File: config.mk
export PLATFORM = asap7
export DESIGN_NAME = maze_loader
export DESIGN_NICKNAME = d
export VERILOG_FILES = /design/src/rtl/maze_loader.sv
export SDC_FILE = /design/constraint.sdc
export NUM_CORES = 1
export LEC_CHECK = 0
export BUFFER_PORTS_ARGS = -buffer_cell BUFx2_ASAP7_75t_R
export CORE_MARGIN = 1
export CORE_UTILIZATION = 60
export CORNER = WC
export CTS_CLUSTER_SIZE = 25
export DETAILED_ROUTE_END_ITERATION = 16
export GPL_TIMING_DRIVEN = 0
export PLACE_DENSITY = 0.91
export SLEW_MARGIN = 20
export SYNTH_ARGS = -nofsm -noshare
export SYNTH_HDL_FRONTEND = slang
export SYNTH_SLANG_ARGS = --single-unit
File: constraint.sdc
# times in ps, capacitances in fF
create_clock -name clk -period 700 [get_ports clk]
set_input_delay 70 -clock clk [delete_from_list [all_inputs] [get_ports clk]]
set_output_delay 70 -clock clk [all_outputs]
set_load 0.5 [all_outputs]
File: src/rtl/maze_loader.sv
// maze_loader: loads a ROWS x COLS maze bitmap, one row per handshake, into
// the maze memory. After the last cell it checks that the entry (0,0) and the
// exit (ROWS-1,COLS-1) are free. If both are free it pulses start to the
// solver, otherwise it raises err.
//
// Ports:
//   clk, rst              clock (rising edge), asynchronous active-low reset
//   load_req              level; accepted in IDLE/DONE/ERR to begin a load
//   row_valid, row_data   upstream row; row_data[c] is column c, 1 = wall
//   row_ready             a row is accepted this cycle (WAIT_ROW only)
//   mem_wr, mem_loc,      maze memory write port, mem_loc = {row, col};
//   mem_dIn               driven only while busy
//   start                 one-cycle pulse to the solver
//   busy                  loader owns the memory port
//   loaded, err           result flags, held until the next accepted load_req
//   wall_cnt              (MAZE_LOADER_WALLCNT_EN only) count of wall cells
//
// Optional feature: define MAZE_LOADER_WALLCNT_EN to add the wall_cnt output.
module maze_loader #(
    parameter int ROWS  = 16,
    parameter int COLS  = 16,
    parameter int LOC_W = 8
) (
    input  logic             clk,
    input  logic             rst,
    input  logic             load_req,
    input  logic             row_valid,
    input  logic [COLS-1:0]  row_data,
    output logic             row_ready,
    output logic             mem_wr,
    output logic [LOC_W-1:0] mem_loc,
    output logic             mem_dIn,
    output logic             start,
    output logic             busy,
    output logic             loaded,
    output logic             err
`ifdef MAZE_LOADER_WALLCNT_EN
    ,
    output logic [LOC_W:0]   wall_cnt
`endif
);
    localparam int RW = $clog2(ROWS);
    localparam int CW = $clog2(COLS);

    typedef enum logic [2:0] {
        IDLE, WAIT_ROW, WRITE, CHECK, START, DONE, ERR
    } state_t;

    state_t          state, nxt;
    logic [RW-1:0]   row;
    logic [CW-1:0]   col;
    logic [COLS-1:0] rowreg;
    logic            entry_wall, exit_wall;
    logic            last_col, last_row, accept;

    assign last_col = (col == CW'(COLS - 1));
    assign last_row = (row == RW'(ROWS - 1));
    // A new load is only accepted from one of the resting states.
    assign accept   = load_req && (state == IDLE || state == DONE || state == ERR);

    always_ff @(posedge clk or negedge rst) begin
        if (!rst) begin
            state      <= IDLE;
            row        <= '0;
            col        <= '0;
            rowreg     <= '0;
            entry_wall <= 1'b0;
            exit_wall  <= 1'b0;
        end else begin
            state <= nxt;
            case (state)
                IDLE, DONE, ERR: begin
                    row <= '0;
                    col <= '0;
                end
                WAIT_ROW: if (row_valid) rowreg <= row_data;
                WRITE: begin
                    col <= last_col ? '0 : col + 1'b1;
                    // Row only advances when another row is still to come,
                    // so the counter never runs past ROWS-1.
                    if (last_col && !last_row) row <= row + 1'b1;
                    if (row == '0 && col == '0) entry_wall <= rowreg[col];
                    if (last_row && last_col)   exit_wall  <= rowreg[col];
                end
                default: ;
            endcase
        end
    end

    always_comb begin
        nxt       = state;
        row_ready = 1'b0;
        mem_wr    = 1'b0;
        mem_loc   = '0;
        mem_dIn   = 1'b0;
        start     = 1'b0;
        busy      = 1'b0;
        loaded    = 1'b0;
        err       = 1'b0;
        case (state)
            IDLE:  if (load_req) nxt = WAIT_ROW;
            DONE: begin
                loaded = 1'b1;
                if (load_req) nxt = WAIT_ROW;
            end
            ERR: begin
                err = 1'b1;
                if (load_req) nxt = WAIT_ROW;
            end
            WAIT_ROW: begin
                row_ready = 1'b1;
                busy      = 1'b1;
                if (row_valid) nxt = WRITE;
            end
            WRITE: begin
                busy    = 1'b1;
                mem_wr  = 1'b1;
                mem_loc = {row, col};
                mem_dIn = rowreg[col];
                if (last_col) nxt = last_row ? CHECK : WAIT_ROW;
            end
            CHECK: begin
                busy = 1'b1;
                nxt  = (entry_wall || exit_wall) ? ERR : START;
            end
            START: begin
                start = 1'b1;
                nxt   = DONE;
            end
            default: nxt = IDLE;
        endcase
    end

`ifdef MAZE_LOADER_WALLCNT_EN
    always_ff @(posedge clk or negedge rst) begin
        if (!rst)                          wall_cnt <= '0;
        else if (accept)                   wall_cnt <= '0;
        else if (state == WRITE && mem_dIn) wall_cnt <= wall_cnt + 1'b1;
    end
`endif

endmodule

==> qor.csv, run 1 <==
stage;metric;value;unit
sta;timing.hold.ws;18.07;ps
clocking;cts.clk_slew.worst_paths;45;ps
routing;routed_wl;474;um
setup_path;reg2reg_to;row[1]$_DFFE_PN0P_;
setup_path;critical_path_class;reg -> out;
clocking;cts-root-buf;BUFx2;
setup_path;required;630;ps
clocking;cts.sinks;29;
clocking;clk_latency;74;ps
floorplan;io_pins;35;
synthesis;syn_inst;186;
setup_path;crit_slowest_cell;DFFASRHQNx1;
sta;hold_viol;0;
min_path;hold_class;in -> reg;
outcome;outcome;completed;
floorplan;chipWidth;8.650;um
power;p_total;222.7;uW
clocking;ctsHoldBuffers;0;
synthesis;synthArstFlopShare;100.0;%
setup_path;critPathMaxStageDelay;138;ps
setup_path;r2r_start;col[1]$_DFFE_PN0P_;
sta;max-slew-margin-rel;40.32;%
routing;ant_nets;0;
clocking;cts_resized;0;
sta;min_period;591.4;ps
sta;finalCritPeriodShare;84.49;%
finish;layout_commonest_cell;BUFx2;
run;maxCapViolations;0;
routing;route.vias.total;1940;
synthesis;yosysSeqAreaShare;41.43;%
power;power_density;6854;mW/mm2
clocking;clockBufferDepth;2;
grt;grt_usage;8.268;%
grt;grt_max_degree;30;
setup_path;crit_fanout;8;
setup_path;end_kind;output pin;
setup_path;arrival;521;ps
finish;final_cells;304;
placement;dpl_worst_slack;199.5;ps
setup_path;path_cells;INVx2, AO21x1, AOI211x1, OR5x1, OA211x2, BUFx3, BUFx2;
sta;clock_skew;7.443;ps
finish;final_cell_area;32.48;um2
floorplan;fp-row-count;24;
setup_path;startpoint;col[1]$_DFFE_PN0P_;
sta;rsz0062_at_grt;false;
placement;place_inst;296;
sta;fin_ws;108.6;ps
setup_path;reg2regPathDepth;5;
placement;post-dp-hpwl;353.9;um
synthesis;yosys-top-cells-area;DFFASRHQNx1 41%, AO21x1 8.2%, NOR2x1 6.9%;
synthesis;ys_seq_elements;29;
floorplan;die_area;74.82;um2
sta;worst_pin_slew;191.0;ps
clocking;htree_levels;2;
floorplan;start_util;62.16;%
sta;tns;0;ps
setup_path;cp.depth;7;
power;ir_worst_vdd;0.001557;V
finish;drive_gt1_share;35.94;%
synthesis;yosysTopAreaCell;DFFASRHQNx1;
grt;grt_pass1_vias;1845;
finish;n_fill_cell;233;
floorplan;die_h;8.650;um
grt;grt_pass1_wl;803;um
finish;fin_nets;275;
setup_path;start_kind;flip-flop;
synthesis;syn_area;26.54;um2
routing;drtPass1Iterations;3;
routing;viasPerCell;6.382;
synthesis;yosys_most_used_dff;DFFASRHQNx1;
routing;avgRoutedWirePerCell;1.559;um
finish;fin_util;76.09;%
synthesis;avgSynthCellArea;0.1427;um2
setup_path;reg2reg_slack;254;ps
grt;grt_remaining_overflow;0;
setup_path;cp_top_family;flip-flops;
placement;place.gp.congestion;0.4883;
finish;synthToLayoutAreaGrowth;22.42;%
clocking;tritoncts;done;
finish;layout_common_cells;43 x BUFx2, 29 x DFFASRHQNx1, 29 x TIEHIx1;
finish;antenna_cells;0;
placement;placed_cell_area;31.64;um2
floorplan;core-area;42.69;um2
power;p_leak;354.2;nW
sta;fmax;1691;MHz
synthesis;ys_types;40;
placement;io_buffers;34;
routing;drc;0;
setup_path;crit_buf_inv;3;
sta;setup_viol;0;
setup_path;critPathCapture;mem_dIn;
synthesis;synth_top_area_share;41.43;%
routing;drt_iter0_drc;56;
clocking;cts_made_buffers;5;
synthesis;yosysWarnings;1;
clocking;postCtsSetupBuffers;0;
sta;slew_violations;0;
[worst min path at each step]
| stage | start | end | slack, ps | cells after the start |
|---|---|---|---|---|
| floorplan | rst | col[0]$_DFFE_PN0P_ | 42 | 0 |
| global placement | exit_wall$_DFFE_PN0P_ | exit_wall$_DFFE_PN0P_ | 100 | 2 |
| detailed placement | exit_wall$_DFFE_PN0P_ | exit_wall$_DFFE_PN0P_ | 100 | 2 |
| CTS | row_data[5] | rowreg[5]$_DFFE_PN0P_ | 16 | 2 |
| global route | row_data[7] | rowreg[7]$_DFFE_PN0P_ | 12 | 2 |
| finish | row_data[1] | rowreg[1]$_DFFE_PN0P_ | 18 | 2 |
[kinds of logic after synthesis]
group,share of synthesized area [%]
AO/OA/AOI/OAI,18.74
XOR/XNOR,1.209
buffers and inverters,9.396
flip-flops,41.43
other,0.1648
AND/OR/NAND/NOR,29.07
[layer usage]
| metal | wire length, um | part of all wire, % | global-route usage (%) | vias to the layer above |
|---|---|---|---|---|
| M1 | - | - | - | 748 |
| M2 | 163 | 34 | 16.42 | 1059 |
| M3 | 250 | 53 | 17.53 | 110 |
| M4 | 41 | 8.6 | 3.103 | 23 |
| M5 | 19 | 4.0 | 3.136 | 0 |
| M6 | 0 | 0 | 0 | 0 |
| M7 | 0 | 0 | 0 | - |
[power breakdown]
part           internal (mW)  total, mW  switching, mW
clock network         0.0161     0.0292         0.0131
registers             0.0549     0.0657         0.0108
logic                 0.0668      0.128         0.0607
[cell usage after synthesis (2+ instances only)]
cell type and number:
OA21x2 3, OR4x1 3, AO21x1 25, BUFx6f 3
OR5x1 3, AND2x4 2, NAND2x1 7, AOI22x1 2
BUFx3 3, BUFx12f 2, DFFASRHQNx1 29, AND4x1 4
AND3x1 12, INVx1 10, OR3x1 7, NOR2x1 21
OA211x2 3, AO21x2 2, AND4x2 2, BUFx4f 2
BUFx2 3, OAI21x1 5, OR2x2 2, AOI21x1 3
AND2x2 12, XNOR2x2 2
[layout make-up]
cell class,count,area (um2),area share [%]
Clock buffer,8,0.8456,2.603
Tap cell,48,1.400,4.309
Timing Repair Buffer,34,2.479,7.630
Buffer,13,1.677,5.162
Tie cell,29,1.268,3.905
Sequential cell,29,10.99,33.84
Multi-Input combinational cell,129,13.01,40.04
Inverter,14,0.8165,2.513
[registers in the layout, indices dropped and copies added (netlist names)]
signal,flops
exit_wall,1
state,3
rowreg,16
col,4
entry_wall,1
row,4
No activity file was read; power rests on OpenSTA's default activity.
==> run 2, diff against run 1 <==
CORE_UTILIZATION = 51   (was 60)
PLACE_DENSITY = 0.84   (was 0.91)
clock period = 480 ps   (was 700 ps; I/O delays follow)
==> run 2 against run 1 <==
  * The flow now finishes with violations (hold timing, setup timing)
  * Critical path depth shrank 1
  * Design area grew 4.4%
  * Sequential share of layout area shrank 1.4 points
  * Clock-buffer cell count shrank 2
  * Core utilization shrank 8.8 points
  * Combinational power grew 52%
  * Sequential power grew 45%
==> qor.csv, run 2 (synthesis gave the netlist of run 1 again) <==
stage;metric;value;unit;change
outcome;outcome;complete, but fails checks;;
outcome;violations;hold timing, setup timing;;
setup_path;cp_top_family;simple AND/OR/NAND/NOR gates;;
sta;finalCritPeriodShare;106.2;%;
sta;fin_ws;-29.86;ps;-138.5 ps
sta;fmax;1961;MHz;
floorplan;die_area;84.88;um2;+13%
sta;max-slew-margin-rel;37.94;%;-2.4 points
clocking;htree_levels;2;;unchanged
sta;tns;-29.86;ps;-29.86 ps
finish;layout_commonest_cell;BUFx2;;
clocking;cts_made_buffers;5;;unchanged
grt;grt_max_degree;30;;unchanged
finish;antenna_cells;0;;unchanged
min_path;hold_class;in -> async;;
setup_path;path_cells;AND3x1, AO31x2, AOI211x1, OR5x1, OA211x2, BUFx3;;
setup_path;required;432;ps;-198 ps
setup_path;reg2reg_slack;41;ps;-213 ps
floorplan;chipWidth;9.213;um;+6.5%
placement;place_inst;300;;+1.4%
setup_path;crit_buf_inv;1;;-2
power;ir_worst_vdd;0.002788;V;+79%
setup_path;critPathMaxStageDelay;121;ps;-17 ps
setup_path;crit_fanout;5;;-3
grt;grt_pass1_wl;842;um;+4.9%
setup_path;start_kind;flip-flop;;
setup_path;crit_slowest_cell;DFFASRHQNx1;;
routing;drt_iter0_drc;66;;+18%
sta;min_period;509.9;ps;
finish;top_register;rowreg;;
placement;post-dp-hpwl;357.5;um;+1.0%
setup_path;end_kind;output pin;;
clocking;clockBufferDepth;2;;unchanged
power;p_leak;372.2;nW;+5.1%
setup_path;cp.depth;6;;-1
clocking;tritoncts;done;;
floorplan;start_util;52.63;%;-9.5 points
floorplan;io_pins;35;;unchanged
floorplan;die_h;9.213;um;+6.5%
finish;top_regs;rowreg (16), col (4), row (4);;
routing;avgRoutedWirePerCell;1.503;um;-3.6%
routing;viasPerCell;5.957;;-6.7%
run;maxCapViolations;0;;unchanged
clocking;cts-root-buf;BUFx2;;
placement;placed_cell_area;31.76;um2;+0.37%
sta;setup_viol;1;;+1
floorplan;core-area;50.42;um2;+18%
sta;rsz0062_at_grt;true;;
finish;drive_gt1_share;40.88;%;+4.9 points
grt;grt_pass1_vias;1860;;+0.81%
clocking;cts.clk_slew.worst_paths;44;ps;about the same
grt;grt_remaining_overflow;0;;unchanged
finish;synthToLayoutAreaGrowth;27.80;%;
setup_path;arrival;462;ps;-60 ps
routing;route.vias.total;1942;;+0.10%
finish;final_cell_area;33.91;um2;+4.4%
routing;routed_wl;490;um;+3.4%
sta;timing.hold.ws;-0.02932;ps;-18.10 ps
clocking;cts.sinks;29;;unchanged
sta;slew_violations;0;;unchanged
sta;hold_viol;1;;+1
placement;place.gp.congestion;0.5045;;+3.3%
finish;final_cells;326;;+7.2%
power;power_density;9510;mW/mm2;+39%
finish;fin_nets;295;;+7.3%
grt;grt_usage;7.520;%;-0.75 points
routing;drtPass1Iterations;3;;unchanged
sta;clock_skew;8.252;ps;+0.8082 ps
setup_path;critical_path_class;reg -> out;;
setup_path;reg2regPathDepth;5;;unchanged
clocking;clk_latency;73;ps;about the same
routing;drc;0;;unchanged
floorplan;fp-row-count;26;;+8.3%
finish;fin_util;67.26;%;-8.8 points
finish;largest_register_ffs;16;;unchanged
routing;ant_nets;0;;unchanged
placement;io_buffers;34;;unchanged
sta;worst_pin_slew;198.6;ps;+7.615 ps
finish;layout_common_cells;60 x BUFx2, 29 x DFFASRHQNx1, 29 x TIEHIx1;;
## run 2: power by group
part,total [mW],switching [mW],internal [mW]
sequential,0.0953,0.0152,0.0801
combinational,0.194,0.0902,0.104
clock,0.0330,0.0179,0.0151
total,0.323,0.123,0.199
## run 2: path summary, 6_finish.rpt
| path | end | start |
|---|---|---|
| max in group asynchronous | col[2]$_DFFE_PN0P_ | rst |
| max reg2reg | row[1]$_DFFE_PN0P_ | col[1]$_DFFE_PN0P_ |
| min in group clk | rowreg[9]$_DFFE_PN0P_ | row_data[9] |
| min reg2reg | exit_wall$_DFFE_PN0P_ | exit_wall$_DFFE_PN0P_ |
| max | mem_dIn | col[1]$_DFFE_PN0P_ |
| min | row[2]$_DFFE_PN0P_ | rst |
## run 2: worst register-to-register path: cells and delay by family, from the launching register on
kind	cells	stage delay (ps)
buffers and inverters	1	51
AOI/OAI and AO/OA	2	66
and+or+nand+nor	2	161
DFF	1	127
## run 2: cell type report
class | count | area (um2)
plain buffers | 12 | 1.560
clock buffers | 6 | 0.5686
fillers | 288 | 16.50
inverters | 14 | 0.8311
multi-input cells | 129 | 13.06
flip-flops and latches | 29 | 10.99
well taps | 52 | 1.516
tie cells | 29 | 1.268
repair buffers | 55 | 4.112
## run 2: stage by stage
| step | setup WS, ps | hold WS, ps | total power [mW] |
|---|---|---|---|
| global route | -44.17 | 7.193 | 0.3354 |
| detailed placement | 1.627 | 84.34 | 0.2817 |
| global placement | 0.3737 | 83.95 | 0.2798 |
| finish | -29.86 | -0.02932 | 0.3225 |
| CTS | -43.48 | 0.2409 | 0.3197 |
| floorplan | 57.66 | 19.75 | 0.2567 |
## run 2: timing repair
| action | 4_1_cts | 5_1_grt |
|---|---|---|
| resized for setup | 3 | 2 |
| endpoints found under the hold margin | 13 | 3 |
| setup buffers | 3 | 2 |
| gates cloned | 0 | 0 |
| hold buffers | 13 | 3 |
| endpoints found under the setup margin | 1 | 3 |
| pin swaps | 3 | 4 |
## run 2: routing by layer
layer	vias up	part of all wire, %	routed length, um	track usage (%)
M1	786	-	-	-
M2	1041	36	176	15.49
M3	93	52	257	15.95
M4	22	8.0	39	2.806
M5	0	3.3	16	2.186
M6	0	0	0	0
M7	-	0	0	0
==> run 3, diff against run 2 <==
CORE_UTILIZATION = 57   (was 51)
PLACE_DENSITY = 0.88   (was 0.84)
clock period = 500 ps   (was 480 ps; I/O delays follow)
==> run 3 against run 2 <==
  * The flow finishes with violations (setup timing)
  * Clock skew is 1.9 ps lower
  * Wire length stayed put
  * Sequential power is 3.8% lower
  * Die area is 8.3% lower
  * Worst hold slack better by 3.6 ps
  * Critical path type unchanged
==> qor.csv, run 3 (synthesis gave the netlist of run 1 again) <==
stage;metric;value;unit;change
outcome;outcome;complete, but fails checks;;
outcome;violations;setup timing;;
clocking;cts.clk_slew.worst_paths;41;ps;-3 ps
setup_path;crit_slowest_cell;DFFASRHQNx1;;
routing;routed_wl;490;um;unchanged
finish;layout_commonest_cell;BUFx2;;
sta;setup_viol;1;;unchanged
routing;dr_wl_m3;246;um;-4.3%
finish;top_register;rowreg;;
placement;io_buffers;34;;unchanged
setup_path;reg2reg_to;row[1]$_DFFE_PN0P_;;
clocking;cts.sinks;29;;unchanged
power;p_sw_share;38.36;%;+0.15 points
finish;n_fill_cell;219;;-24%
sta;finalCritPeriodShare;104.0;%;
setup_path;end_kind;output pin;;
routing;route.vias.total;1947;;+0.26%
sta;clock_skew;6.339;ps;-1.913 ps
run;maxCapViolations;0;;unchanged
sta;rsz0062_at_grt;true;;
setup_path;start_kind;flip-flop;;
sta;max-slew-margin-rel;39.18;%;+1.2 points
setup_path;path_cells;INVx2, BUFx2, AND3x1, OR5x1, OAI21x1, OA211x2, BUFx3;;
setup_path;startpoint;col[1]$_DFFE_PN0P_;;
finish;layout_common_cells;57 x BUFx2, 29 x DFFASRHQNx1, 29 x TIEHIx1;;
routing;avgRoutedWirePerCell;1.541;um;+2.5%
clocking;clk_latency;73;ps;about the same
floorplan;fp-row-count;24;;-7.7%
floorplan;die_h;8.823;um;-4.2%
grt;grt_pass1_wl;800;um;-5.0%
power;power.internal;188.3;uW;-5.4%
placement;dpl_worst_slack;17.24;ps;+15.61 ps
setup_path;critPathMaxStageDelay;123;ps;+2 ps
finish;antenna_cells;0;;unchanged
floorplan;io_pins;35;;unchanged
finish;fin_util;76.27;%;+9.0 points
clocking;clockBufferDepth;2;;unchanged
power;power_density;9173;mW/mm2;-3.5%
setup_path;critical_path_class;reg -> out;;
floorplan;start_util;60.67;%;+8.0 points
floorplan;die_area;77.85;um2;-8.3%
routing;ant_nets;0;;unchanged
clocking;cts-root-buf;BUFx2;;
min_path;hold_class;in -> async;;
sta;fin_ws;-20.17;ps;+9.689 ps
placement;place.gp.congestion;0.5131;;+1.7%
sta;min_period;520.2;ps;
setup_path;arrival;470;ps;+8 ps
placement;post-dp-hpwl;352.4;um;-1.4%
sta;worst_pin_slew;194.6;ps;-3.956 ps
finish;largest_register_ffs;16;;unchanged
sta;slew_violations;0;;unchanged
clocking;cts_made_buffers;5;;unchanged
routing;m2_length;168;um;-4.5%
placement;placed_cell_area;31.64;um2;-0.37%
setup_path;r2r_start;col[1]$_DFFE_PN0P_;;
setup_path;required;450;ps;+18 ps
finish;drive_gt1_share;39.26;%;-1.6 points
grt;grt_max_degree;30;;unchanged
grt;grt_pass1_vias;1887;;+1.5%
setup_path;critPathCapture;mem_dIn;;
clocking;htree_levels;2;;unchanged
routing;m4_length;56;um;+44%
clocking;tritoncts;done;;
grt;grt_remaining_overflow;0;;unchanged
routing;drc;0;;unchanged
sta;fmax;1922;MHz;
routing;drtPass1Iterations;3;;unchanged
routing;viasPerCell;6.123;;+2.8%
finish;fin_nets;290;;-1.7%
finish;top_regs;rowreg (16), col (4), row (4);;
setup_path;crit_fanout;5;;unchanged
sta;hold_viol;0;;-1
power;power_frac_clock;10.3;%;about the same
setup_path;reg2reg_slack;66;ps;+25 ps
routing;drt_iter0_drc;36;;-45%
floorplan;chipWidth;8.823;um;-4.2%
power;pwr-share-comb;59.7;%;-0.5 points
grt;grt_usage;8.089;%;+0.57 points
power;power_frac_seq;30.0;%;+0.5 points
floorplan;core-area;43.74;um2;-13%
power;ir_worst_vdd;0.002499;V;-10%
finish;synthToLayoutAreaGrowth;25.71;%;
setup_path;reg2regPathDepth;5;;unchanged
power;switchingPower;117.4;uW;-4.8%
power;p_leak;363.4;nW;-2.4%
finish;final_cell_area;33.36;um2;-1.6%
run 3: power groups by stage:
stage	clock network [mW]	registers (mW)	logic [mW]
5_1_grt	0.0336	0.0930	0.191
3_5_place_dp	0	0.0933	0.177
6_report	0.0316	0.0917	0.183
4_1_cts	0.0318	0.0917	0.181
2_1_floorplan	0	0.0917	0.155
3_3_place_gp	0	0.0932	0.175
run 3: what timing repair did:
| action | 4_1_cts | 5_1_grt |
|---|---|---|
| hold endpoints to repair | 0 | 13 |
| cloned | 0 | 0 |
| resized for setup | 2 | 0 |
| setup buffers | 3 | 0 |
| endpoints found under the setup margin | 1 | 1 |
| pin swaps | 3 | 3 |
| hold buffers | 0 | 13 |
run 3: metrics by stage:
stage               hold slack (ps)  std cells  setup TNS [ps]  power (mW)
floorplan                     21.75        214               0      0.2464
global placement              85.91        296               0      0.2686
detailed placement            86.47        296               0      0.2705
CTS                          0.4132        305          -22.61      0.3043
global route                 -1.186        318          -35.71      0.3179
finish                        3.563        318          -20.17      0.3060
run 3: critical path, delay by kind of cell, from the launching register on:
family	cells	cell delay, ps
simple gates	2	108
buf+inv	3	107
compound gates	2	57
flops	1	123
run 3: final cells by class:
cell class                 instances  area (um2)  area share, %
multi-input combinational        129       13.01          38.99
sequential                        29       10.99          32.95
timing repair buffer              50       3.674          11.01
buffer                            12       1.589          4.764
tap                               48       1.400          4.196
tie                               29       1.268          3.802
inverter                          14      0.8165          2.448
clock buffer                       7      0.6124          1.836
run 3: worst min path at each step:
| stage | from | endpoint | slack, ps | depth (start not counted) |
|---|---|---|---|---|
| 6_report | rst | row[1]$_DFFE_PN0P_ | 4 | 1 |
| 3_3_place_gp | row_data[10] | rowreg[10]$_DFFE_PN0P_ | 86 | 2 |
| 2_1_floorplan | rst | col[0]$_DFFE_PN0P_ | 22 | 0 |
| 3_5_place_dp | row_data[8] | rowreg[8]$_DFFE_PN0P_ | 86 | 2 |
| 4_1_cts | row_data[7] | rowreg[7]$_DFFE_PN0P_ | 0.4 | 2 |
| 5_1_grt | row_data[14] | rowreg[14]$_DFFE_PN0P_ | -1 | 2 |
run 3: metal layers:
layer	share of wire [%]	up-vias	GRT usage, %
M7	0	-	0
M6	0	0	0
M5	3.9	0	2.728
M4	11	21	3.566
M3	50	133	16.76
M2	34	1016	16.33
M1	-	777	-
